Note: the PDK is modified. The flow below ran on ASAP7 with modified .lib files, in which the cells' delays, pin capacitances and power were randomly rescaled. The results are therefore not those of the original ASAP7. The other PDK files (.lef, .gds, wire RC) are unchanged.

--- src/rtl/rv32m_pkg.sv ---
// Shared RV32M sequencer definitions.
// funct3 codes, FSM states and ALU op select.
package rv32m_pkg;

  localparam logic [2:0] F3_MUL    = 3'd0;
  localparam logic [2:0] F3_MULH   = 3'd1;
  localparam logic [2:0] F3_MULHSU = 3'd2;
  localparam logic [2:0] F3_MULHU  = 3'd3;
  localparam logic [2:0] F3_DIV    = 3'd4;
  localparam logic [2:0] F3_DIVU   = 3'd5;
  localparam logic [2:0] F3_REM    = 3'd6;
  localparam logic [2:0] F3_REMU   = 3'd7;

  localparam logic [2:0] ALU_OP_ADD_SUB = 3'd0;

  typedef enum logic [2:0] {
    S_IDLE = 3'd0,
    S_PREP = 3'd1,
    S_RUN  = 3'd2,
    S_FIX  = 3'd3,
    S_DONE = 3'd4
  } state_e;

  function automatic logic is_div(
    input logic [2:0] f3
  );
    return f3[2];
  endfunction

endpackage

--- src/rtl/muldiv_negate.sv ---
// Conditional two's complement.
// Used for operand magnitudes and result sign fix-up.
module muldiv_negate #(
  parameter int W = 64
) (
  input  logic         en_i,
  input  logic [W-1:0] val_i,
  output logic [W-1:0] val_o
);

  assign val_o = en_i ? (~val_i + W'(1)) : val_i;

endmodule

--- src/rtl/alu_muldiv_seq.sv ---
// Radix-2 RV32M multiply/divide sequencer.
// Borrows the shared ALU for one add/sub per cycle.
module alu_muldiv_seq
  import rv32m_pkg::*;
#(
  parameter int XLEN      = 32,
  parameter bit FAST_ZERO = 1'b1
) (
  input  logic            clk,
  input  logic            rst_n,
  input  logic            req_valid,
  output logic            req_ready,
  input  logic [2:0]      req_funct3,
  input  logic [XLEN-1:0] req_rs1,
  input  logic [XLEN-1:0] req_rs2,
  input  logic            flush,
  output logic            res_valid,
  input  logic            res_ready,
  output logic [XLEN-1:0] res_data,
  output logic            alu_own,
  output logic [XLEN-1:0] seq_alu_op1,
  output logic [XLEN-1:0] seq_alu_op2,
  output logic [2:0]      seq_alu_func,
  output logic            seq_sub_sra,
  input  logic [XLEN-1:0] alu_q,
  input  logic            alu_ltu
);

  state_e          state_q;
  logic [2:0]      f3_q;
  logic [XLEN-1:0] a_q, b_q;
  logic [XLEN-1:0] hi_q, lo_q, opb_q;
  logic [XLEN-1:0] res_q;
  logic            neg_q, valid_q;
  logic [4:0]      cnt_q;

  logic            in_prep, in_run, in_fix;
  logic            div_op, rem_op, sgn_a, sgn_b;
  logic            sa, sb, neg_res;
  logic            div_zero, div_ovf, mul_zero;
  logic [XLEN-1:0] spec_res, fix_res;
  logic [2*XLEN-1:0] fix_in, neg_in, neg_out;
  logic            neg_en;
  logic [XLEN-1:0] mag_b;
  logic            m_add, m_c, d_take;
  logic [XLEN-1:0] m_sum;

  assign in_prep = (state_q == S_PREP);
  assign in_run  = (state_q == S_RUN);
  assign in_fix  = (state_q == S_FIX);

  assign div_op = is_div(f3_q);
  assign rem_op = f3_q[1];
  assign sgn_a  = (f3_q == F3_MULH) || (f3_q == F3_MULHSU)
               || (f3_q == F3_DIV)  || (f3_q == F3_REM);
  assign sgn_b  = (f3_q == F3_MULH) || (f3_q == F3_DIV)
               || (f3_q == F3_REM);
  assign sa = sgn_a & a_q[XLEN-1];
  assign sb = sgn_b & b_q[XLEN-1];
  assign neg_res = (div_op && rem_op) ? sa : (sa ^ sb);

  assign fix_in = div_op
    ? {{XLEN{1'b0}}, (rem_op ? hi_q : lo_q)}
    : {hi_q, lo_q};
  assign neg_in = in_prep ? {{XLEN{1'b0}}, a_q} : fix_in;
  assign neg_en = in_prep ? sa : (in_fix & neg_q);

  muldiv_negate #(.W(2*XLEN)) u_neg_a (
    .en_i  (neg_en),
    .val_i (neg_in),
    .val_o (neg_out)
  );

  muldiv_negate #(.W(XLEN)) u_neg_b (
    .en_i  (sb),
    .val_i (b_q),
    .val_o (mag_b)
  );

  assign fix_res = (div_op || f3_q == F3_MUL)
    ? neg_out[XLEN-1:0]
    : neg_out[2*XLEN-1:XLEN];

  assign div_zero = div_op && (b_q == '0);
  assign div_ovf  = ((f3_q == F3_DIV) || (f3_q == F3_REM))
                 && (a_q == 32'h8000_0000)
                 && (b_q == 32'hFFFF_FFFF);
  assign mul_zero = FAST_ZERO && !div_op
                 && ((a_q == '0) || (b_q == '0));

  always_comb begin
    spec_res = '0;
    unique case (1'b1)
      div_zero: spec_res = rem_op ? a_q : '1;
      div_ovf:  spec_res = rem_op ? '0 : 32'h8000_0000;
      default:  spec_res = '0;
    endcase
  end

  // Divide shifts {rem,quo} left one bit before the trial subtract.
  assign seq_alu_op1 = !in_run ? '0
    : div_op ? {hi_q[XLEN-2:0], lo_q[XLEN-1]} : hi_q;
  assign seq_alu_op2  = in_run ? opb_q : '0;
  assign seq_sub_sra  = in_run & div_op;
  assign seq_alu_func = ALU_OP_ADD_SUB;
  assign alu_own      = in_run;

  assign m_add  = lo_q[0];
  assign m_sum  = m_add ? alu_q : hi_q;
  assign m_c    = m_add && (alu_q < hi_q);
  assign d_take = hi_q[XLEN-1] | ~alu_ltu;

  assign req_ready = (state_q == S_IDLE);
  assign res_valid = valid_q;
  assign res_data  = res_q;

  always_ff @(posedge clk or negedge rst_n) begin
    if (!rst_n) begin
      state_q <= S_IDLE;
      f3_q    <= '0;
      a_q     <= '0;
      b_q     <= '0;
      hi_q    <= '0;
      lo_q    <= '0;
      opb_q   <= '0;
      res_q   <= '0;
      neg_q   <= 1'b0;
      valid_q <= 1'b0;
      cnt_q   <= '0;
    end else if (flush && state_q != S_IDLE) begin
      state_q <= S_IDLE;
      valid_q <= 1'b0;
    end else begin
      case (state_q)
        S_IDLE: begin
          if (req_valid && !flush) begin
            f3_q    <= req_funct3;
            a_q     <= req_rs1;
            b_q     <= req_rs2;
            state_q <= S_PREP;
          end
        end
        S_PREP: begin
          neg_q <= neg_res;
          cnt_q <= '0;
          hi_q  <= '0;
          if (div_op) begin
            lo_q  <= neg_out[XLEN-1:0];
            opb_q <= mag_b;
          end else begin
            lo_q  <= mag_b;
            opb_q <= neg_out[XLEN-1:0];
          end
          if (div_zero || div_ovf || mul_zero) begin
            res_q   <= spec_res;
            valid_q <= 1'b1;
            state_q <= S_DONE;
          end else begin
            state_q <= S_RUN;
          end
        end
        S_RUN: begin
          if (div_op) begin
            hi_q <= d_take ? alu_q : seq_alu_op1;
            lo_q <= {lo_q[XLEN-2:0], d_take};
          end else begin
            hi_q <= {m_c, m_sum[XLEN-1:1]};
            lo_q <= {m_sum[0], lo_q[XLEN-1:1]};
          end
          cnt_q <= cnt_q + 5'd1;
          if (cnt_q == 5'd31) state_q <= S_FIX;
        end
        S_FIX: begin
          res_q   <= fix_res;
          valid_q <= 1'b1;
          state_q <= S_DONE;
        end
        S_DONE: begin
          if (res_ready) begin
            valid_q <= 1'b0;
            state_q <= S_IDLE;
          end
        end
        default: state_q <= S_IDLE;
      endcase
    end
  end

endmodule

--- config.mk ---
export PLATFORM = asap7
export DESIGN_NAME = alu_muldiv_seq
export DESIGN_NICKNAME = d
export VERILOG_FILES = /design/src/rtl/rv32m_pkg.sv /design/src/rtl/muldiv_negate.sv /design/src/rtl/alu_muldiv_seq.sv
export SDC_FILE = /design/constraint.sdc
export NUM_CORES = 1
export LEC_CHECK = 0
export BUFFER_PORTS_ARGS = -buffer_cell BUFx2_ASAP7_75t_R
export CORE_ASPECT_RATIO = 2
export CORE_UTILIZATION = 55
export CORNER = TC
export DETAILED_ROUTE_END_ITERATION = 16
export HOLD_SLACK_MARGIN = 8.0
export PLACE_DENSITY = 0.8
export SLEW_MARGIN = 20
export SYNTH_ARGS = -nofsm -noshare
export SYNTH_HDL_FRONTEND = slang
export SYNTH_SLANG_ARGS = --single-unit
export TC_NLDM_LIB_FILES = /design/modified/asap7sc7p5t_AO_RVT_TT_nldm_211120.lib /design/modified/asap7sc7p5t_INVBUF_RVT_TT_nldm_220122.lib /design/modified/asap7sc7p5t_OA_RVT_TT_nldm_211120.lib /design/modified/asap7sc7p5t_SIMPLE_RVT_TT_nldm_211120.lib /design/modified/asap7sc7p5t_SEQ_RVT_TT_nldm_220123.lib
--- constraint.sdc ---
# times in ps, capacitances in fF
create_clock -name clk -period 360 [get_ports clk]
set_clock_uncertainty 15 [all_clocks]
set_input_delay 18 -clock clk [delete_from_list [all_inputs] [get_ports clk]]
set_output_delay 18 -clock clk [all_outputs]
set_load 10 [all_outputs]
--- asap7_excerpts/config.mk ---
# Some lines of asap7/config.mk
# The design's config.mk overrides what is set with ?=.
export DONT_USE_CELLS          = *x1p*_ASAP7* *xp*_ASAP7*
export DONT_USE_CELLS          += SDF* ICG*
export MIN_ROUTING_LAYER       ?= M2
export MIN_CLK_ROUTING_LAYER   ?= M4
export MAX_ROUTING_LAYER       ?= M7
--- asap7_excerpts/tech.lef ---
# Some lines of asap7/lef/asap7_tech_1x_201209.lef
LAYER M1
  TYPE ROUTING ;
  DIRECTION VERTICAL ;
  PITCH 0.036 ;
  WIDTH 0.018 ;
END M1
LAYER M2
  TYPE ROUTING ;
  DIRECTION HORIZONTAL ;
  WIDTH 0.018 ;
  PITCH 0.045 0.036 ;
END M2
LAYER M3
  TYPE ROUTING ;
  DIRECTION VERTICAL ;
  PITCH 0.036 ;
  WIDTH 0.018 ;
END M3
LAYER M4
  TYPE ROUTING ;
  DIRECTION HORIZONTAL ;
  PITCH 0.048 ;
  WIDTH 0.024 ;
END M4
LAYER M5
  TYPE ROUTING ;
  DIRECTION VERTICAL ;
  PITCH 0.048 ;
  WIDTH 0.024 ;
END M5
LAYER M6
  TYPE ROUTING ;
  DIRECTION HORIZONTAL ;
  PITCH 0.064 ;
  WIDTH 0.032 ;
END M6
LAYER M7
  TYPE ROUTING ;
  DIRECTION VERTICAL ;
  PITCH 0.064 ;
  WIDTH 0.032 ;
  TYPE ROUTING ;
  DIRECTION VERTICAL ;
END M7
# Some lines of asap7/lef/asap7sc7p5t_28_R_1x_220121a.lef
SITE asap7sc7p5t
  CLASS CORE ;
  SIZE 0.054 BY 0.270 ;
END asap7sc7p5t
--- asap7_excerpts/setRC.tcl ---
# Some lines of asap7/setRC.tcl
# kohm/um and fF/um, for estimates until the routed wires are extracted.
set_layer_rc -layer M2 -resistance 4.62311E-02 -capacitance 1.84542E-01
set_layer_rc -layer M3 -resistance 3.63251E-02 -capacitance 1.53955E-01
set_layer_rc -layer M4 -resistance 2.03083E-02 -capacitance 1.89434E-01
set_layer_rc -layer M5 -resistance 1.93005E-02 -capacitance 1.71593E-01
set_layer_rc -layer M6 -resistance 1.18619E-02 -capacitance 1.76146E-01
set_layer_rc -layer M7 -resistance 1.25311E-02 -capacitance 1.47030E-01
set_wire_rc -signal -resistance 3.23151E-02 -capacitance 1.73323E-01
set_wire_rc -clock -resistance 5.13971E-02 -capacitance 1.44549E-01
--- asap7_excerpts/modified/cells.lib ---
/* modified .lib: these are not the original PDK's values */
/* An excerpt, not the whole library; the values are the modified ones that the flow read. It holds,
   for a selection of cell families, the type with the most instances after synthesis of run 1. It
   also covers part of the worst setup path after synthesis of run 1. Some of that path's arcs have
   their delay table, with only the index points near the path's slews and loads. Where several
   tables fit an arc's edges, the slowest sets its delay; tables that set no delay on this path are
   left out. Further tables are examples, with their first few index points only. Units and nominal
   conditions, the same in each file, are given once. Everything else is left out. */
/* /design/modified/asap7sc7p5t_AO_RVT_TT_nldm_211120.lib (modified) */
library (asap7sc7p5t_AO_RVT_TT_nldm_211120) {
  delay_model : table_lookup;
  capacitive_load_unit (1,ff);
  leakage_power_unit : "1pW";
  time_unit : "1ps";
  voltage_unit : "1V";
  nom_voltage : 0.7;
  lu_table_template (delay_template_7x7_x1) {
    variable_1 : input_net_transition;
    variable_2 : total_output_net_capacitance;
  }
  power_lut_template (power_template_7x7_x1) {
    variable_1 : input_transition_time;
    variable_2 : total_output_net_capacitance;
  }
  cell (AO21x1_ASAP7_75t_R) {
    area : 0.08748;
    leakage_power () {
      value : 88.5731;
    }
    pin (Y) {
      direction : output;
      function : "(A1 * A2) + (B)";
      internal_power () {
        related_pin : "B";
        when : "(!A1 * !A2)";
        rise_power (power_template_7x7_x1) {
          index_1 ("5, 10");
          index_2 ("0.72, 1.44, 2.88");
          values ( \
            "0.130383, 0.135613, 0.139894", \
            "0.125016, 0.129951, 0.13439" \
          );
        }
      }
    }
    pin (A1) {
      direction : input;
      capacitance : 0.550465;
      rise_capacitance : 0.550465;
      fall_capacitance : 0.542004;
    }
    pin (A2) {
      direction : input;
      capacitance : 0.56432;
      rise_capacitance : 0.56432;
      fall_capacitance : 0.563914;
    }
    pin (B) {
      direction : input;
      capacitance : 0.56503;
      rise_capacitance : 0.558865;
      fall_capacitance : 0.56503;
    }
  }
  cell (AO21x2_ASAP7_75t_R) {
    area : 0.10206;
    pin (Y) {
      direction : output;
      function : "(A1 * A2) + (B)";
      timing () {
        related_pin : "A2";
        timing_sense : positive_unate;
        timing_type : combinational;
        cell_rise (delay_template_7x7_x1) {
          index_1 ("20, 40, 80");
          index_2 ("1.44, 2.88");
          values ( \
            "22.1386, 25.4446", \
            "26.9043, 30.2061", \
            "33.1739, 36.535" \
          );
        }
      }
    }
    pin (A1) {
      direction : input;
      capacitance : 0.550776;
      rise_capacitance : 0.550776;
      fall_capacitance : 0.543278;
    }
    pin (A2) {
      direction : input;
      capacitance : 0.566082;
      rise_capacitance : 0.566082;
      fall_capacitance : 0.565684;
    }
    pin (B) {
      direction : input;
      capacitance : 0.566722;
      rise_capacitance : 0.559554;
      fall_capacitance : 0.566722;
    }
  }
  cell (AO222x2_ASAP7_75t_R) {
    area : 0.17496;
    pin (Y) {
      direction : output;
      function : "(A1 * A2) + (B1 * B2) + (C1 * C2)";
      timing () {
        related_pin : "C1";
        timing_sense : positive_unate;
        timing_type : combinational;
        when : "(A1 * !A2 * B1 * !B2 * C2)";
        cell_fall (delay_template_7x7_x1) {
          index_1 ("5, 10, 20");
          index_2 ("1.44, 2.88");
          values ( \
            "35.4164, 39.3421", \
            "36.3931, 40.3145", \
            "38.6256, 42.549" \
          );
        }
      }
    }
    pin (A1) {
      direction : input;
      capacitance : 0.542479;
      rise_capacitance : 0.535355;
      fall_capacitance : 0.542479;
    }
    pin (A2) {
      direction : input;
      capacitance : 0.509519;
      rise_capacitance : 0.509513;
      fall_capacitance : 0.509519;
    }
    pin (B1) {
      direction : input;
      capacitance : 0.538954;
      rise_capacitance : 0.532385;
      fall_capacitance : 0.538954;
    }
    pin (B2) {
      direction : input;
      capacitance : 0.494056;
      rise_capacitance : 0.494056;
      fall_capacitance : 0.492808;
    }
    pin (C1) {
      direction : input;
      capacitance : 0.583253;
      rise_capacitance : 0.583253;
      fall_capacitance : 0.582362;
    }
    pin (C2) {
      direction : input;
      capacitance : 0.540329;
      rise_capacitance : 0.540329;
      fall_capacitance : 0.53321;
    }
  }
}
/* /design/modified/asap7sc7p5t_INVBUF_RVT_TT_nldm_220122.lib (modified) */
library (asap7sc7p5t_INVBUF_RVT_TT_nldm_211120) {
  lu_table_template (delay_template_7x7_x1) {
    variable_1 : input_net_transition;
    variable_2 : total_output_net_capacitance;
  }
  power_lut_template (power_template_7x7_x1) {
    variable_1 : input_transition_time;
    variable_2 : total_output_net_capacitance;
  }
  cell (BUFx2_ASAP7_75t_R) {
    area : 0.0729;
    leakage_power () {
      value : 70.9415;
    }
    pin (Y) {
      direction : output;
      function : "A";
      timing () {
        related_pin : "A";
        timing_sense : positive_unate;
        timing_type : combinational;
        cell_fall (delay_template_7x7_x1) {
          index_1 ("5, 10");
          index_2 ("1.44, 2.88, 5.76");
          values ( \
            "11.0814, 12.9106, 16.0683", \
            "12.0926, 13.9348, 17.0929" \
          );
        }
      }
      internal_power () {
        related_pin : "A";
        rise_power (power_template_7x7_x1) {
          index_1 ("5, 10, 20");
          index_2 ("1.44, 2.88");
          values ( \
            "0.196386, 0.205778", \
            "0.192267, 0.200879", \
            "0.183694, 0.189191" \
          );
        }
      }
    }
    pin (A) {
      direction : input;
      capacitance : 0.454137;
      rise_capacitance : 0.454137;
      fall_capacitance : 0.454095;
    }
  }
  cell (INVx1_ASAP7_75t_R) {
    area : 0.04374;
    leakage_power () {
      value : 25.5794;
    }
    pin (Y) {
      direction : output;
      function : "!A";
      timing () {
        related_pin : "A";
        timing_sense : negative_unate;
        timing_type : combinational;
        cell_rise (delay_template_7x7_x1) {
          index_1 ("5, 10, 20");
          index_2 ("0.72, 1.44, 2.88");
          values ( \
            "6.07829, 8.6603, 13.7064", \
            "7.65544, 10.222, 15.2354", \
            "10.202, 13.4364, 18.6248" \
          );
        }
      }
    }
    pin (A) {
      direction : input;
      capacitance : 0.681921;
      rise_capacitance : 0.681921;
      fall_capacitance : 0.681612;
    }
  }
}
/* /design/modified/asap7sc7p5t_OA_RVT_TT_nldm_211120.lib (modified) */
library (asap7sc7p5t_OA_RVT_TT_nldm_211120) {
  lu_table_template (delay_template_7x7_x1) {
    variable_1 : input_net_transition;
    variable_2 : total_output_net_capacitance;
  }
  cell (OA211x2_ASAP7_75t_R) {
    area : 0.11664;
    leakage_power () {
      value : 131.51;
    }
    pin (Y) {
      direction : output;
      function : "(A1 * B * C) + (A2 * B * C)";
    }
    pin (A1) {
      direction : input;
      capacitance : 0.366069;
      rise_capacitance : 0.362342;
      fall_capacitance : 0.366069;
    }
    pin (A2) {
      direction : input;
      capacitance : 0.387681;
      rise_capacitance : 0.387488;
      fall_capacitance : 0.387681;
    }
    pin (B) {
      direction : input;
      capacitance : 0.295359;
      rise_capacitance : 0.295359;
      fall_capacitance : 0.290662;
    }
    pin (C) {
      direction : input;
      capacitance : 0.303341;
      rise_capacitance : 0.303341;
      fall_capacitance : 0.296892;
    }
  }
  cell (OA21x2_ASAP7_75t_R) {
    area : 0.10206;
    pin (Y) {
      direction : output;
      function : "(A1 * B) + (A2 * B)";
      timing () {
        related_pin : "A2";
        timing_sense : positive_unate;
        timing_type : combinational;
        cell_fall (delay_template_7x7_x1) {
          index_1 ("10, 20");
          index_2 ("1.44, 2.88");
          values ( \
            "23.3549, 26.5769", \
            "26.285, 29.5057" \
          );
        }
      }
    }
    pin (A1) {
      direction : input;
      capacitance : 0.416013;
      rise_capacitance : 0.410359;
      fall_capacitance : 0.416013;
    }
    pin (A2) {
      direction : input;
      capacitance : 0.438668;
      rise_capacitance : 0.437943;
      fall_capacitance : 0.438668;
    }
    pin (B) {
      direction : input;
      capacitance : 0.42949;
      rise_capacitance : 0.42949;
      fall_capacitance : 0.423833;
    }
  }
}
/* /design/modified/asap7sc7p5t_SIMPLE_RVT_TT_nldm_211120.lib (modified) */
library (asap7sc7p5t_SIMPLE_RVT_TT_nldm_211120) {
  lu_table_template (delay_template_7x7_x1) {
    variable_1 : input_net_transition;
    variable_2 : total_output_net_capacitance;
  }
  cell (AND2x2_ASAP7_75t_R) {
    area : 0.08748;
    leakage_power () {
      value : 125.82;
    }
    pin (Y) {
      direction : output;
      function : "(A * B)";
    }
    pin (A) {
      direction : input;
      capacitance : 0.449493;
      rise_capacitance : 0.449493;
      fall_capacitance : 0.437196;
    }
    pin (B) {
      direction : input;
      capacitance : 0.489479;
      rise_capacitance : 0.489203;
      fall_capacitance : 0.489479;
    }
  }
  cell (AND3x1_ASAP7_75t_R) {
    area : 0.08748;
    pin (Y) {
      direction : output;
      function : "(A * B * C)";
      timing () {
        related_pin : "A";
        timing_sense : positive_unate;
        timing_type : combinational;
        cell_rise (delay_template_7x7_x1) {
          index_1 ("20, 40, 80");
          index_2 ("0.72, 1.44");
          values ( \
            "27.8897, 31.8696", \
            "33.1037, 37.2032", \
            "40.1539, 44.2616" \
          );
        }
      }
    }
    pin (A) {
      direction : input;
      capacitance : 0.548472;
      rise_capacitance : 0.547865;
      fall_capacitance : 0.548472;
    }
    pin (B) {
      direction : input;
      capacitance : 0.514304;
      rise_capacitance : 0.514304;
      fall_capacitance : 0.503224;
    }
    pin (C) {
      direction : input;
      capacitance : 0.51363;
      rise_capacitance : 0.51363;
      fall_capacitance : 0.501528;
    }
  }
  cell (MAJx2_ASAP7_75t_R) {
    area : 0.13122;
    leakage_power () {
      value : 135.682;
    }
    pin (Y) {
      direction : output;
      function : "(A * B) + (A * C) + (B * C)";
      timing () {
        related_pin : "A";
        timing_sense : positive_unate;
        timing_type : combinational;
        cell_rise (delay_template_7x7_x1) {
          index_1 ("5, 10");
          index_2 ("1.44, 2.88, 5.76");
          values ( \
            "18.0994, 21.3111, 26.7643", \
            "19.3314, 22.5367, 27.9897" \
          );
        }
      }
    }
    pin (A) {
      direction : input;
      capacitance : 0.60957;
      rise_capacitance : 0.609199;
      fall_capacitance : 0.60957;
    }
    pin (B) {
      direction : input;
      capacitance : 1.15026;
      rise_capacitance : 1.14115;
      fall_capacitance : 1.15026;
    }
    pin (C) {
      direction : input;
      capacitance : 0.97819;
      rise_capacitance : 0.97819;
      fall_capacitance : 0.977342;
    }
  }
  cell (NAND2x1_ASAP7_75t_R) {
    area : 0.08748;
    leakage_power () {
      value : 73.9008;
    }
    pin (Y) {
      direction : output;
      function : "(!A) + (!B)";
      timing () {
        related_pin : "A";
        timing_sense : negative_unate;
        timing_type : combinational;
        cell_rise (delay_template_7x7_x1) {
          index_1 ("5, 10");
          index_2 ("0.72, 1.44, 2.88");
          values ( \
            "7.78283, 10.006, 14.3421", \
            "9.06937, 11.3655, 15.6871" \
          );
        }
      }
    }
    pin (A) {
      direction : input;
      capacitance : 0.930772;
      rise_capacitance : 0.930772;
      fall_capacitance : 0.896733;
    }
    pin (B) {
      direction : input;
      capacitance : 0.930911;
      rise_capacitance : 0.929512;
      fall_capacitance : 0.930911;
    }
  }
  cell (NOR2x1_ASAP7_75t_R) {
    area : 0.08748;
    leakage_power () {
      value : 73.0359;
    }
    pin (Y) {
      direction : output;
      function : "(!A * !B)";
      timing () {
        related_pin : "A";
        timing_sense : negative_unate;
        timing_type : combinational;
        cell_rise (delay_template_7x7_x1) {
          index_1 ("5, 10");
          index_2 ("0.72, 1.44");
          values ( \
            "9.02126, 11.7484", \
            "10.4828, 13.2314" \
          );
        }
      }
    }
    pin (A) {
      direction : input;
      capacitance : 1.1015;
      rise_capacitance : 1.06012;
      fall_capacitance : 1.1015;
    }
    pin (B) {
      direction : input;
      capacitance : 1.1189;
      rise_capacitance : 1.1189;
      fall_capacitance : 1.11618;
    }
  }
  cell (OR3x1_ASAP7_75t_R) {
    area : 0.08748;
    leakage_power () {
      value : 82.9807;
    }
    pin (Y) {
      direction : output;
      function : "(A) + (B) + (C)";
      timing () {
        related_pin : "A";
        timing_sense : positive_unate;
        timing_type : combinational;
        cell_rise (delay_template_7x7_x1) {
          index_1 ("5, 10, 20");
          index_2 ("0.72, 1.44");
          values ( \
            "9.97853, 12.2737", \
            "11.2353, 13.5262", \
            "13.3915, 15.688" \
          );
        }
      }
    }
    pin (A) {
      direction : input;
      capacitance : 0.473207;
      rise_capacitance : 0.473207;
      fall_capacitance : 0.47153;
    }
    pin (B) {
      direction : input;
      capacitance : 0.44245;
      rise_capacitance : 0.433394;
      fall_capacitance : 0.44245;
    }
    pin (C) {
      direction : input;
      capacitance : 0.442678;
      rise_capacitance : 0.432778;
      fall_capacitance : 0.442678;
    }
  }
  cell (TIEHIx1_ASAP7_75t_R) {
    area : 0.04374;
    leakage_power () {
      value : 0.517331;
    }
    pin (H) {
      direction : output;
      function : "1";
    }
  }
  cell (XNOR2x2_ASAP7_75t_R) {
    area : 0.16038;
    leakage_power () {
      value : 186.864;
    }
    pin (Y) {
      direction : output;
      function : "(A * B) + (!A * !B)";
      timing () {
        related_pin : "B";
        timing_sense : negative_unate;
        timing_type : combinational;
        when : "!A";
        cell_fall (delay_template_7x7_x1) {
          index_1 ("10, 20, 40");
          index_2 ("1.44, 2.88, 5.76");
          values ( \
            "34.1886, 37.6643, 43.373", \
            "36.7087, 40.2077, 45.9088", \
            "40.4753, 43.9697, 49.6663" \
          );
        }
      }
    }
    pin (A) {
      direction : input;
      capacitance : 1.03101;
      rise_capacitance : 1.0265;
      fall_capacitance : 1.03101;
    }
    pin (B) {
      direction : input;
      capacitance : 0.996769;
      rise_capacitance : 0.996769;
      fall_capacitance : 0.885916;
    }
  }
}
/* /design/modified/asap7sc7p5t_SEQ_RVT_TT_nldm_220123.lib (modified) */
library (asap7sc7p5t_SEQ_RVT_TT_nldm_220123) {
  lu_table_template (delay_template_7x7) {
    variable_1 : input_net_transition;
    variable_2 : total_output_net_capacitance;
  }
  power_lut_template (passive_power_template_7x1) {
    variable_1 : input_transition_time;
  }
  cell (DFFASRHQNx1_ASAP7_75t_R) {
    area : 0.37908;
    leakage_power () {
      value : 227.958;
    }
    pin (QN) {
      direction : output;
      function : "IQN";
      timing () {
        related_pin : "CLK";
        timing_sense : non_unate;
        timing_type : rising_edge;
        cell_rise (delay_template_7x7) {
          index_1 ("5, 10");
          index_2 ("2.88, 5.76");
          values ( \
            "47.4512, 57.7494", \
            "48.7132, 59.012" \
          );
        }
      }
    }
    pin (CLK) {
      direction : input;
      capacitance : 0.36569;
      rise_capacitance : 0.36569;
      fall_capacitance : 0.364266;
      internal_power () {
        when : "(!D * !RESETN * !SETN * !QN)";
        rise_power (passive_power_template_7x1) {
          index_1 ("5, 10");
          values ( \
            "0.360469, 0.356546" \
          );
        }
      }
    }
    pin (D) {
      direction : input;
      capacitance : 0.443726;
      rise_capacitance : 0.443726;
      fall_capacitance : 0.441416;
    }
    pin (RESETN) {
      direction : input;
      capacitance : 0.584434;
      rise_capacitance : 0.584434;
      fall_capacitance : 0.582486;
    }
    pin (SETN) {
      direction : input;
      capacitance : 0.852766;
      rise_capacitance : 0.85102;
      fall_capacitance : 0.852766;
    }
    ff (IQN,IQNN) {
      clear : "!SETN";
      clocked_on : "CLK";
      next_state : "!D";
      preset : "!RESETN";
    }
  }
}
The following results are with the modified .lib, not the original.
* Use of the excerpt's cells after synthesis of run 1
** Cells by type
- AO21x1 :: number 333, total area 29.131 sq um
- BUFx2 :: number 287, total area 20.922 sq um
- DFFASRHQNx1 :: number 205, total area 77.711 sq um
- OA211x2 :: number 177, total area 20.645 sq um
- NOR2x1 :: number 165, total area 14.434 sq um
- NAND2x1 :: number 159, total area 13.909 sq um
- AND2x2 :: number 154, total area 13.472 sq um
- INVx1 :: number 122, total area 5.336 sq um
- OA21x2 :: number 91, total area 9.287 sq um
- XNOR2x2 :: number 60, total area 9.623 sq um
- AND3x1 :: number 58, total area 5.074 sq um
- OR3x1 :: number 52, total area 4.549 sq um
- AO222x2 :: number 10, total area 1.750 sq um
- MAJx2 :: number 7, total area 0.919 sq um
- AO21x2 :: number 2, total area 0.204 sq um
- TIEHIx1 :: number 1, total area 0.044 sq um
- types not in the excerpt (31) :: number 374, total area 49.703 sq um
- all cells :: number 2257, total area 276.714 sq um

* Worst setup path after synthesis of run 1, arc by arc
Ideal clock, no wire load.
** Start of the path
- Path kind :: register to register
- Clock arrival at the launching flip-flop :: 0.0 ps
** Arc by arc
- DFFASRHQNx1 :: timing arc CLK to QN, edges rise to rise, input slew 0.0 ps, fanout 5, output load 3.64 fF, arc delay 48.9 ps, arrival at the output 48.9 ps
- AND3x1 :: timing arc A to Y, edges rise to rise, input slew 33.3 ps, fanout 2, output load 1.04 fF, arc delay 33.2 ps, arrival at the output 82.1 ps
- AND4x1 :: timing arc D to Y, edges rise to rise, input slew 17.1 ps, fanout 1, output load 0.90 fF, arc delay 35.0 ps, arrival at the output 117.0 ps
- AO31x2 :: timing arc B to Y, edges rise to rise, input slew 17.4 ps, fanout 10, output load 6.21 fF, arc delay 34.5 ps, arrival at the output 151.5 ps
- AND5x1 :: timing arc A to Y, edges rise to rise, input slew 29.4 ps, fanout 4, output load 1.82 fF, arc delay 48.0 ps, arrival at the output 199.5 ps
- AND5x1 :: timing arc C to Y, edges rise to rise, input slew 28.1 ps, fanout 3, output load 1.58 fF, arc delay 49.7 ps, arrival at the output 249.2 ps
- AO21x2 :: timing arc A2 to Y, edges rise to rise, input slew 25.7 ps, fanout 3, output load 2.60 fF, arc delay 26.2 ps, arrival at the output 275.4 ps
- XNOR2x2 :: timing arc B to Y, edges rise to fall, input slew 15.2 ps, fanout 1, output load 0.58 fF, arc delay 33.4 ps, arrival at the output 308.8 ps
- AO222x2 :: timing arc C1 to Y, edges fall to fall, input slew 8.7 ps, fanout 1, output load 0.44 fF, arc delay 33.4 ps, arrival at the output 342.2 ps
- OA21x2 :: timing arc A2 to Y, edges fall to fall, input slew 10.8 ps, fanout 1, output load 0.45 fF, arc delay 21.4 ps, arrival at the output 363.6 ps
- BUFx2 :: timing arc A to Y, edges fall to fall, input slew 7.5 ps, fanout 1, output load 0.44 fF, arc delay 10.3 ps, arrival at the output 373.9 ps
** End of the path
- Arrival :: 373.9 ps
- Required time :: 339.9 ps
- Setup slack :: -34.1 ps

The following results are with the modified .lib, not the original.
==> results of run 1 <==
[registers in the layout, summed over array words and instances, names as in the netlist]
name	flops
res_valid	1
b_q	32
a_q	32
cnt_q	5
hi_q	32
state_q	3
neg_q	1
opb_q	32
f3_q	3
res_data	32
lo_q	32
[path summary, 6_finish.rpt]
| kind | from | to | slack, ps | depth (start not counted) |
|---|---|---|---|---|
| min reg2reg | opb_q[23]$_DFFE_PN0P_ | opb_q[23]$_DFFE_PN0P_ | 30 | 1 |
| max reg2reg | state_q[0]$_DFFE_PN0P_ | res_data[7]$_DFFE_PN0P_ | -31 | 11 |
| max in group asynchronous | rst_n | f3_q[2]$_DFFE_PN0P_ | 249 | 10 |
| min in group asynchronous | rst_n | opb_q[10]$_DFFE_PN0P_ | 10 | 8 |
| min | alu_q[27] | hi_q[26]$_DFFE_PN0P_ | 9 | 6 |
| max | state_q[0]$_DFFE_PN0P_ | res_data[7]$_DFFE_PN0P_ | -31 | 11 |
[stage by stage]
step                      hold WS, ps  setup TNS [ps]  utilization  cell area [um^2]
final                           9.325           -1076       0.6979             348.8
after detailed placement        21.35          -550.6       0.6310             315.4
after global routing            9.704           -1038       0.6979             348.8
after CTS                       8.727          -514.7       0.6906             345.2
after global placement          20.86          -373.7       0.6310             315.4
after floorplan                -12.45          -206.6            -             286.2
[power by group through the flow]
stage	combinational, uW	sequential, uW	clock (uW)
floorplan	4710	1800	0
detailed placement	6090	1770	0
global route	6720	1780	519
finish	6600	1770	507
global placement	6030	1770	0
CTS	6360	1760	504
[layer usage]
layer / up-vias / part of all wire / wire [um]
M6: 12 / 0.0010 / 10
M1: 9250 / - / -
M5: 18 / 0.11 / 1109
M3: 2887 / 0.50 / 4857
M4: 558 / 0.13 / 1309
M2: 13904 / 0.25 / 2402
M7: - / 0.0062 / 60
[logic make-up after synthesis]
kind of cell	Yosys count	share of synthesized area
AO/OA/AOI/OAI	805	0.3216
AND/OR/NAND/NOR	723	0.2393
buffers and inverters	418	0.09816
flip-flops	205	0.2808
XOR/XNOR	97	0.05643
adder cells (fa/ha/maj)	7	0.003319
other	2	0.0003161
[worst max-delay path, stage by stage, from the launching register on]
cell	delay, ps
DFFASRHQNx1	49
INVx3	12
BUFx12f	11
AND5x1	46
AO21x1	22
AND5x1	53
AND4x2	49
BUFx6f	13
AO21x1	17
XNOR2x2	33
OA211x2	29
OA31x2	22
[final cells by class]
| type | instances | area share |
|---|---|---|
| Clock buffer | 17 | 0.01287 |
| Clock inverter | 2 | 0.0003762 |
| Inverter | 123 | 0.01567 |
| Multi-Input combinational cell | 1632 | 0.4991 |
| Sequential cell | 205 | 0.2228 |
| Tap cell | 234 | 0.01956 |
| Tie cell | 208 | 0.02608 |
| Timing Repair Buffer | 861 | 0.2036 |
[what timing repair did]
| action | CTS | global route |
|---|---|---|
| setup buffers | 20 | 15 |
| gates cloned | 0 | 1 |
| endpoints found under the hold margin | 174 | 21 |
| hold buffers | 305 | 3 |
| gates resized for setup | 21 | 25 |
| endpoints found under the setup margin | 59 | 79 |
| pin swaps | 56 | 58 |
[layout by cell type, fill, tap and decap left out, types with 52 or more instances in the layout]
| cell type | netlist | routed |
|---|---|---|
| BUFx2 | 287 | 511 |
| AO21x1 | 333 | 323 |
| BUFx3 | 5 | 305 |
| DFFASRHQNx1 | 205 | 205 |
| TIEHIx1 | 1 | 205 |
| OA211x2 | 177 | 177 |
| NOR2x1 | 165 | 163 |
| NAND2x1 | 159 | 159 |
| AND2x2 | 154 | 150 |
| INVx1 | 122 | 120 |
| OA21x2 | 91 | 91 |
| XNOR2x2 | 60 | 60 |
| AND3x1 | 58 | 55 |
| OR3x1 | 52 | 52 |
==> results.toml, run 1 <==
[status]
status = "finished with violations"
violations = "setup timing"

[sta]
rsz0062_at_grt = "true"
slew_viol_final = 0
post-route-period-util = 1.085
tightest_slew_ps = 156.1
period_minus_slack_ps = 390.8
fmax_ghz = 2.559
setup_ws_ps = -30.77
hold_viol = 0
setup_violations = 67
relSlewSlack = 0.5121

[logic_synthesis]
yosysWarningCount = 1
ys.flop_type = "DFFASRHQNx1"
syn_area_um2 = 276.7
synth_top_cell_area_share = 0.2808
synth_largest_area_cell = "DFFASRHQNx1"
synth_cells = 2257
synth_commonest_cells = "333 x AO21x1, 287 x BUFx2, 205 x DFFASRHQNx1"
synth-async-reset-ratio = 1.000
synth.most_common_cell = "AO21x1"
synth_area_leaders = "DFFASRHQNx1 28%, AO21x1 11%, BUFx2 7.6%, OA211x2 7.5%, NOR2x1 5.2%"
ys_types = 47
ys_seq_area_frac = 0.2808
synth-seq-cells = 205
post_synth.cell_area_avg_um2 = 0.1226

[grt]
track_usage = 0.1865
grt_pass1_vias = 23934
grt_max_degree = 101
grt_use_m2 = 0.3501
use_m3 = 0.3911
grt_pass1_wl_um = 14010
grt-busiest-layer = "M3"
grt_overflow = 0
use_m4 = 0.03787

[clock_tree]
cts_sinks = 205
cts_tree = "done"
htree_num_levels = 1
root_buffer = "BUFx8"
insertion_delay_ps = 49
numCtsBuffers = 12
clock_path_buffers = 3
cts.clk_slew.worst_paths_ps = 11

[worst_setup_path]
crit_required_ps = 386
end_kind = "register"
crit_fanout = 24
crit_type = "reg -> reg"
critPathLaunchType = "register"
cp_data_arrival_time_ps = 417

[finish]
final_cells = 3282
multi_input_area_um2 = 174.1
seqCellArea_um2 = 77.71
drive_gt1_frac = 0.4977
final_nets = 3148
synthToLayoutAreaGrowth_pct = 26.06
nFillCells = 2369
n_antenna_cell = 0

[power_and_ir_drop]
vdd_drop_max_v = 0.01183
total_power_uw = 8882
clockPowerShare = 0.057
power_frac_comb = 0.743
swShare = 0.4127
p_int_uw = 5217
p_switching_uw = 3665
power_frac_seq = 0.200
p_leak_uw = 0.2050
p_per_area_mw_per_mm2 = 25460

[die]
core.rowCount = 117
core_region_area_um2 = 499.8
die_w_um = 17.86
die_h_um = 33.72
die_area_um2 = 602.2
pin_count = 208
initial_utilization = 0.5536

[drt]
ant_nets = 0
drt-wirelength-per-cell_um = 2.971
routed-via-count = 26629
vias_per_cell = 8.114
remaining_drc_errors = 0
drt_iter0_drc = 644
wl_um = 9750
first_pass_iters = 4

[placement]
gp_congestion = 0.7259
io_buffers = 204
dp.cells = 2922
place_ws_ps = -20.12
hpwl_um = 7315

[worst_hold_path]
hold_class = "in -> reg"

[job]
cap_violations = 0
(Power assumes the default switching activity.)
==> inputs of run 2 (changes only) <==
--- a/config.mk
+++ b/config.mk
@@ -10,10 +10,11 @@
 export CORE_UTILIZATION = 55
 export CORNER = TC
 export DETAILED_ROUTE_END_ITERATION = 16
-export HOLD_SLACK_MARGIN = 8.0
+export HOLD_SLACK_MARGIN = 12.0
 export PLACE_DENSITY = 0.8
 export SLEW_MARGIN = 20
 export SYNTH_ARGS = -nofsm -noshare
 export SYNTH_HDL_FRONTEND = slang
 export SYNTH_SLANG_ARGS = --single-unit
 export TC_NLDM_LIB_FILES = /design/modified/asap7sc7p5t_AO_RVT_TT_nldm_211120.lib /design/modified/asap7sc7p5t_INVBUF_RVT_TT_nldm_220122.lib /design/modified/asap7sc7p5t_OA_RVT_TT_nldm_211120.lib /design/modified/asap7sc7p5t_SIMPLE_RVT_TT_nldm_211120.lib /design/modified/asap7sc7p5t_SEQ_RVT_TT_nldm_220123.lib
+export TNS_END_PERCENT = 20
The following results are with the modified .lib, not the original.
==> results.toml, run 2 (synthesis gave the netlist of run 1 again) <==
[placement]
hpwl_um = 7417
io_buffers = 204
place_ws_ps = -28.83
gp_congestion = 0.7318
place_area_um2 = 317.5

[drt]
ant_nets = 0
remaining_drc_errors = 0
vias_per_cell = 8.177
drt-wirelength-per-cell_um = 3.027
m3_length_um = 5109
drt_iter0_drc = 725
wl_um = 10180
wl_m2_um = 2404
wl_m4_um = 1389
routed-via-count = 27506
first_pass_iters = 5

[clock_tree]
numCtsBuffers = 12
clock_path_buffers = 3
cts_sinks = 205
root_buffer = "BUFx8"
insertion_delay_ps = 50
htree_num_levels = 1
cts.clk_slew.worst_paths_ps = 12
cts_tree = "done"

[job]
cap_violations = 0

[sta]
relSlewSlack = 0.4235
slew_viol_final = 0
fmax_ghz = 2.611
tightest_slew_ps = 184.5
hold_viol = 0
period_minus_slack_ps = 383.1
setup_ws_ps = -23.06
rsz0062_at_grt = "true"
post-route-period-util = 1.064
setup_violations = 89

[grt]
grt_overflow = 0
track_usage = 0.1940
grt_pass1_wl_um = 14490
grt_max_degree = 64
grt_pass1_vias = 24329

[power_and_ir_drop]
p_leak_uw = 0.2079
p_per_area_mw_per_mm2 = 25220
vdd_drop_max_v = 0.01457

[worst_setup_path]
reg2regPathDepth = 10
critPathLaunchType = "register"
crit_required_ps = 387
reg2reg_to = "res_data[29]$_DFFE_PN0P_"
end_kind = "register"
r2r_setup_slack_ps = -23
rr_startpoint = "state_q[1]$_DFFE_PN0P_"
crit_fanout = 18
cp_data_arrival_time_ps = 410
crit_type = "reg -> reg"
crit_start = "state_q[1]$_DFFE_PN0P_"
timing.critical_path.to = "res_data[29]$_DFFE_PN0P_"

[status]
status = "finished with violations"
violations = "setup timing"

[die]
core_region_area_um2 = 499.8
die_h_um = 33.72
initial_utilization = 0.5536
die_area_um2 = 602.2
die_w_um = 17.86
pin_count = 208
core.rowCount = 117

[worst_hold_path]
min_path_cells = 6
hold_class = "in -> reg"

[finish]
layout_commonest_cell = "BUFx2"
final_util = 0.7081
final_nets = 3230
design_area_um2 = 353.9
synthToLayoutAreaGrowth_pct = 27.90
n_antenna_cell = 0
final_cell_mix = "582 x BUFx2, 322 x AO21x1, 310 x BUFx3"
drive_gt1_frac = 0.5102
[run 2: worst max-delay path, stage by stage, from the launching register on]
cell and delay (ps):
DFFASRHQNx1 45, BUFx6f 14, AND5x1 49, AO21x1 21, BUFx3 14, AND4x2 45
AND5x2 47, AO32x1 25, XNOR2x2 34, AO222x2 34, OA21x2 22
[run 2: worst min path at each step]
stage                              from              endpoint  slack (ps)
after global routing      req_funct3[1]   f3_q[1]$_DFFE_PN0P_          12
after CTS                    req_rs1[8]    a_q[8]$_DFFE_PN0P_          12
after floorplan                   rst_n    a_q[0]$_DFFE_PN0P_         -12
after detailed placement    req_rs2[13]   b_q[13]$_DFFE_PN0P_          21
final                         alu_q[22]  hi_q[21]$_DFFE_PN0P_          12
after global placement       req_rs2[7]    b_q[7]$_DFFE_PN0P_          21
[run 2: repair_timing]
action                     CTS  global route
gates resized for setup     21            29
pin swaps                   33            47
gates cloned                 2             3
setup buffers                9            12
hold endpoints to repair   153             2
setup endpoints to repair   65            96
hold buffers               377             2
[run 2: per-stage QoR]
stage	hold WS, ps	instances	power, uW	TNS (ps)
floorplan	-12.45	2463	6507	-217.3
global placement	20.94	2940	7862	-683.9
detailed placement	21.15	2940	7932	-881.1
CTS	12.40	3347	8662	-386.4
global route	12.00	3364	9041	-1117
finish	11.50	3364	8926	-973.0
[run 2: power by group]
part / leakage [uW] / total (uW) / internal [uW] / switching, uW
combinational: 0.177 / 6660 / 3410 / 3250
sequential: 0.0279 / 1770 / 1520 / 251
clock: 0.00345 / 493 / 272 / 221
total: 0.208 / 8930 / 5200 / 3720
[run 2: layer usage]
layer / vias up / part of all wire / track usage
M2: 14448 / 0.24 / 0.3546
M3: 3048 / 0.50 / 0.4124
M5: 18 / 0.11 / 0.1290
M6: 14 / 0.00029 / 0.0006223
M7: - / 0.013 / 0.02189
M4: 564 / 0.14 / 0.03871
M1: 9414 / - / -
[run 2: cell type report]
| class | count | area [um^2] |
|---|---|---|
| Multi-Input combinational cell | 1632 | 173.6 |
| Fill cell | 2404 | 145.9 |
| Sequential cell | 205 | 77.71 |
| Timing Repair Buffer | 942 | 76.79 |
| Tie cell | 208 | 9.098 |
| Tap cell | 234 | 6.823 |
| Inverter | 123 | 5.482 |
| Clock buffer | 14 | 3.907 |
| Clock inverter | 5 | 0.4811 |
| Timing Repair inverter | 1 | 0.05832 |
==> inputs of run 3 (changes only) <==
--- a/config.mk
+++ b/config.mk
@@ -5,12 +5,14 @@
 export SDC_FILE = /design/constraint.sdc
 export NUM_CORES = 1
 export LEC_CHECK = 0
+export ABC_AREA = 1
 export BUFFER_PORTS_ARGS = -buffer_cell BUFx2_ASAP7_75t_R
 export CORE_ASPECT_RATIO = 2
-export CORE_UTILIZATION = 55
+export CORE_UTILIZATION = 56
 export CORNER = TC
 export DETAILED_ROUTE_END_ITERATION = 16
 export HOLD_SLACK_MARGIN = 12.0
+export MAX_ROUTING_LAYER = M5
 export PLACE_DENSITY = 0.8
 export SLEW_MARGIN = 20
 export SYNTH_ARGS = -nofsm -noshare
The following results are with the modified .lib, not the original.
==> results.toml, run 3 <==
[logic_synthesis]
post_synth.cell_area_avg_um2 = 0.1162
synth_top_cell_area_share = 0.2604
synth-seq-cells = 205
yosysWarningCount = 1
ys_seq_area_frac = 0.2604
synth_largest_area_cell = "DFFASRHQNx1"
syn_area_um2 = 298.4
ys.flop_type = "DFFASRHQNx1"
synth-async-reset-ratio = 1.000
synth_commonest_cells = "483 x NAND2x1, 348 x INVx1, 231 x NOR2x1"
synth_area_leaders = "DFFASRHQNx1 26%, NAND2x1 14%, OAI21x1 8.5%, NOR2x1 6.8%, AO21x1 5.2%"
ys_types = 42
synth_cells = 2567
synth.most_common_cell = "NAND2x1"

[clock_tree]
insertion_delay_ps = 49
cts_sinks = 205
htree_num_levels = 1
root_buffer = "BUFx8"
cts_tree = "done"
numCtsBuffers = 13
cts.clk_slew.worst_paths_ps = 11
clock_path_buffers = 3

[die]
core_region_area_um2 = 526.6
core.rowCount = 120
die_area_um2 = 634.7
pin_count = 208
die_h_um = 34.64
initial_utilization = 0.5666
die_w_um = 18.32

[worst_hold_path]
min_path_cells = 6
hold_class = "in -> reg"
hold_path_end = "a_q[0]$_DFFE_PN0P_"
hp-start = "req_rs1[0]"

[status]
status = "finished with violations"
violations = "setup timing"

[worst_setup_path]
slowest_stage = "DFFASRHQNx1"
reg2regPathDepth = 14
r2r_setup_slack_ps = -4
crit_required_ps = 373
crit_path_max_incr_delay_ps = 50
critPathLaunchType = "register"
end_kind = "register"
crit_type = "reg -> reg"
reg2reg_to = "opb_q[31]$_DFFE_PN0P_"
cp_data_arrival_time_ps = 377
rr_startpoint = "state_q[2]$_DFFE_PN0P_"
crit_fanout = 16
crit_chain = "BUFx3 > BUFx3 > NAND3x2 > BUFx3 > NAND2x1 > OAI21x1 > NAND2x1 > NOR2x1 > NAND2x1 > OAI21x1 > NAND2x2 > XOR2x1 > AO21x1 > OAI22x1"

[sta]
setup_tns_ps = -9.571
period_minus_slack_ps = 364.0
post-route-period-util = 1.011
slew_viol_final = 0
fmax_ghz = 2.747
setup_violations = 5
setup_ws_ps = -4.019
rsz0062_at_grt = "true"
relSlewSlack = 0.3738
hold_viol = 0
tightest_slew_ps = 200.4

[power_and_ir_drop]
p_leak_uw = 0.1932
vdd_drop_max_v = 0.01182
p_per_area_mw_per_mm2 = 22320

[grt]
use_m4 = 0.02054
grt_pass1_wl_um = 13880
grt_pass1_vias = 24026
grt-busiest-layer = "M3"
track_usage = 0.2265
use_m3 = 0.3918
grt_max_degree = 99
grt_use_m2 = 0.3494
grt_overflow = 0

[placement]
gp_congestion = 0.7974
place_ws_ps = 6.445
io_buffers = 204
hpwl_um = 7210

[drt]
wl_um = 9398
first_pass_iters = 4
ant_nets = 0
vias_per_cell = 7.572
remaining_drc_errors = 0
routed-via-count = 26404
drt-wirelength-per-cell_um = 2.695
drt_iter0_drc = 604

[finish]
layout_commonest_cell = "BUFx2"
final_nets = 3345
synthToLayoutAreaGrowth_pct = 19.35
multi_input_area_um2 = 188.7
seqCellArea_um2 = 77.71
final_util = 0.6763
final_cell_mix = "511 x BUFx2, 483 x NAND2x1, 345 x INVx1"
n_antenna_cell = 0
drive_gt1_frac = 0.2978
nFillCells = 2633

[job]
cap_violations = 0
-- run 3: where the power goes --
part / internal [uW] / leakage [uW] / switching (uW)
Sequential: 1490 / 0.0276 / 398
Clock: 352 / 0.00435 / 229
Combinational: 2250 / 0.161 / 3240
Total: 4090 / 0.193 / 3860
-- run 3: metal layers --
layer	wire length (um)	part of all wire	vias to the layer above
M5	712	0.076	0
M1	-	-	9454
M2	2596	0.28	14173
M6	0	0	0
M7	0	0	-
M3	4983	0.53	2458
M4	1107	0.12	319
-- run 3: kinds of logic (layout without fill, tap and decap cells) --
logic type      Yosys count  in the layout  share of synthesized area
simple gates            954            954                     0.3015
compound gates          770            770                     0.2934
flops                   205            205                     0.2604
buf+inv                 567           1041                     0.1072
fa+ha+maj                 3              3                   0.001319
xor+xnor                 66             66                    0.03576
other cells               2            208                  0.0002932
-- run 3: cell type report --
class / count / share of cell area
Clock inverter: 3 / 0.002047
Timing Repair Buffer: 665 / 0.1461
Multi-Input combinational cell: 1793 / 0.5299
Clock buffer: 19 / 0.01449
Tap cell: 240 / 0.01965
Inverter: 354 / 0.04405
Tie cell: 208 / 0.02554
Sequential cell: 205 / 0.2182
-- run 3: critical path: cells and delay by family (launching register included) --
family,cells,cell delay [ps]
xor+xnor,1,33
buf+inv,3,52
compound gates,4,95
simple gates,6,89
flops,1,50
-- run 3: how the worst max path moves through the flow --
stage / from / endpoint / slack (ps) / depth (start not counted)
global placement: state_q[2]$_DFFE_PN0P_ / res_data[29]$_DFFE_PN0P_ / 13 / 17
floorplan: b_q[0]$_DFFE_PN0P_ / res_data[24]$_DFFE_PN0P_ / 39 / 13
global route: state_q[2]$_DFFE_PN0P_ / opb_q[31]$_DFFE_PN0P_ / -2 / 14
finish: state_q[2]$_DFFE_PN0P_ / opb_q[31]$_DFFE_PN0P_ / -4 / 14
detailed placement: state_q[2]$_DFFE_PN0P_ / res_data[29]$_DFFE_PN0P_ / 6 / 17
CTS: state_q[0]$_DFFE_PN0P_ / seq_alu_op1[25] / 5 / 9
-- run 3: metrics by stage --
step                power, uW  hold slack (ps)  area, um^2  std cells
finish                   7950            13.31       356.2       3487
global route             8115            13.17       356.2       3487
CTS                      7809            12.14       355.1       3476
detailed placement       7066            24.48       326.9       3148
global placement         7011            24.24       326.9       3148
floorplan                6172           -12.45       307.4       2773
-- run 3: repair_timing --
action,CTS,global route
endpoints found under the setup margin,0,36
endpoints found under the hold margin,179,0
resized for setup,0,3
setup buffers,0,11
hold buffers,306,0
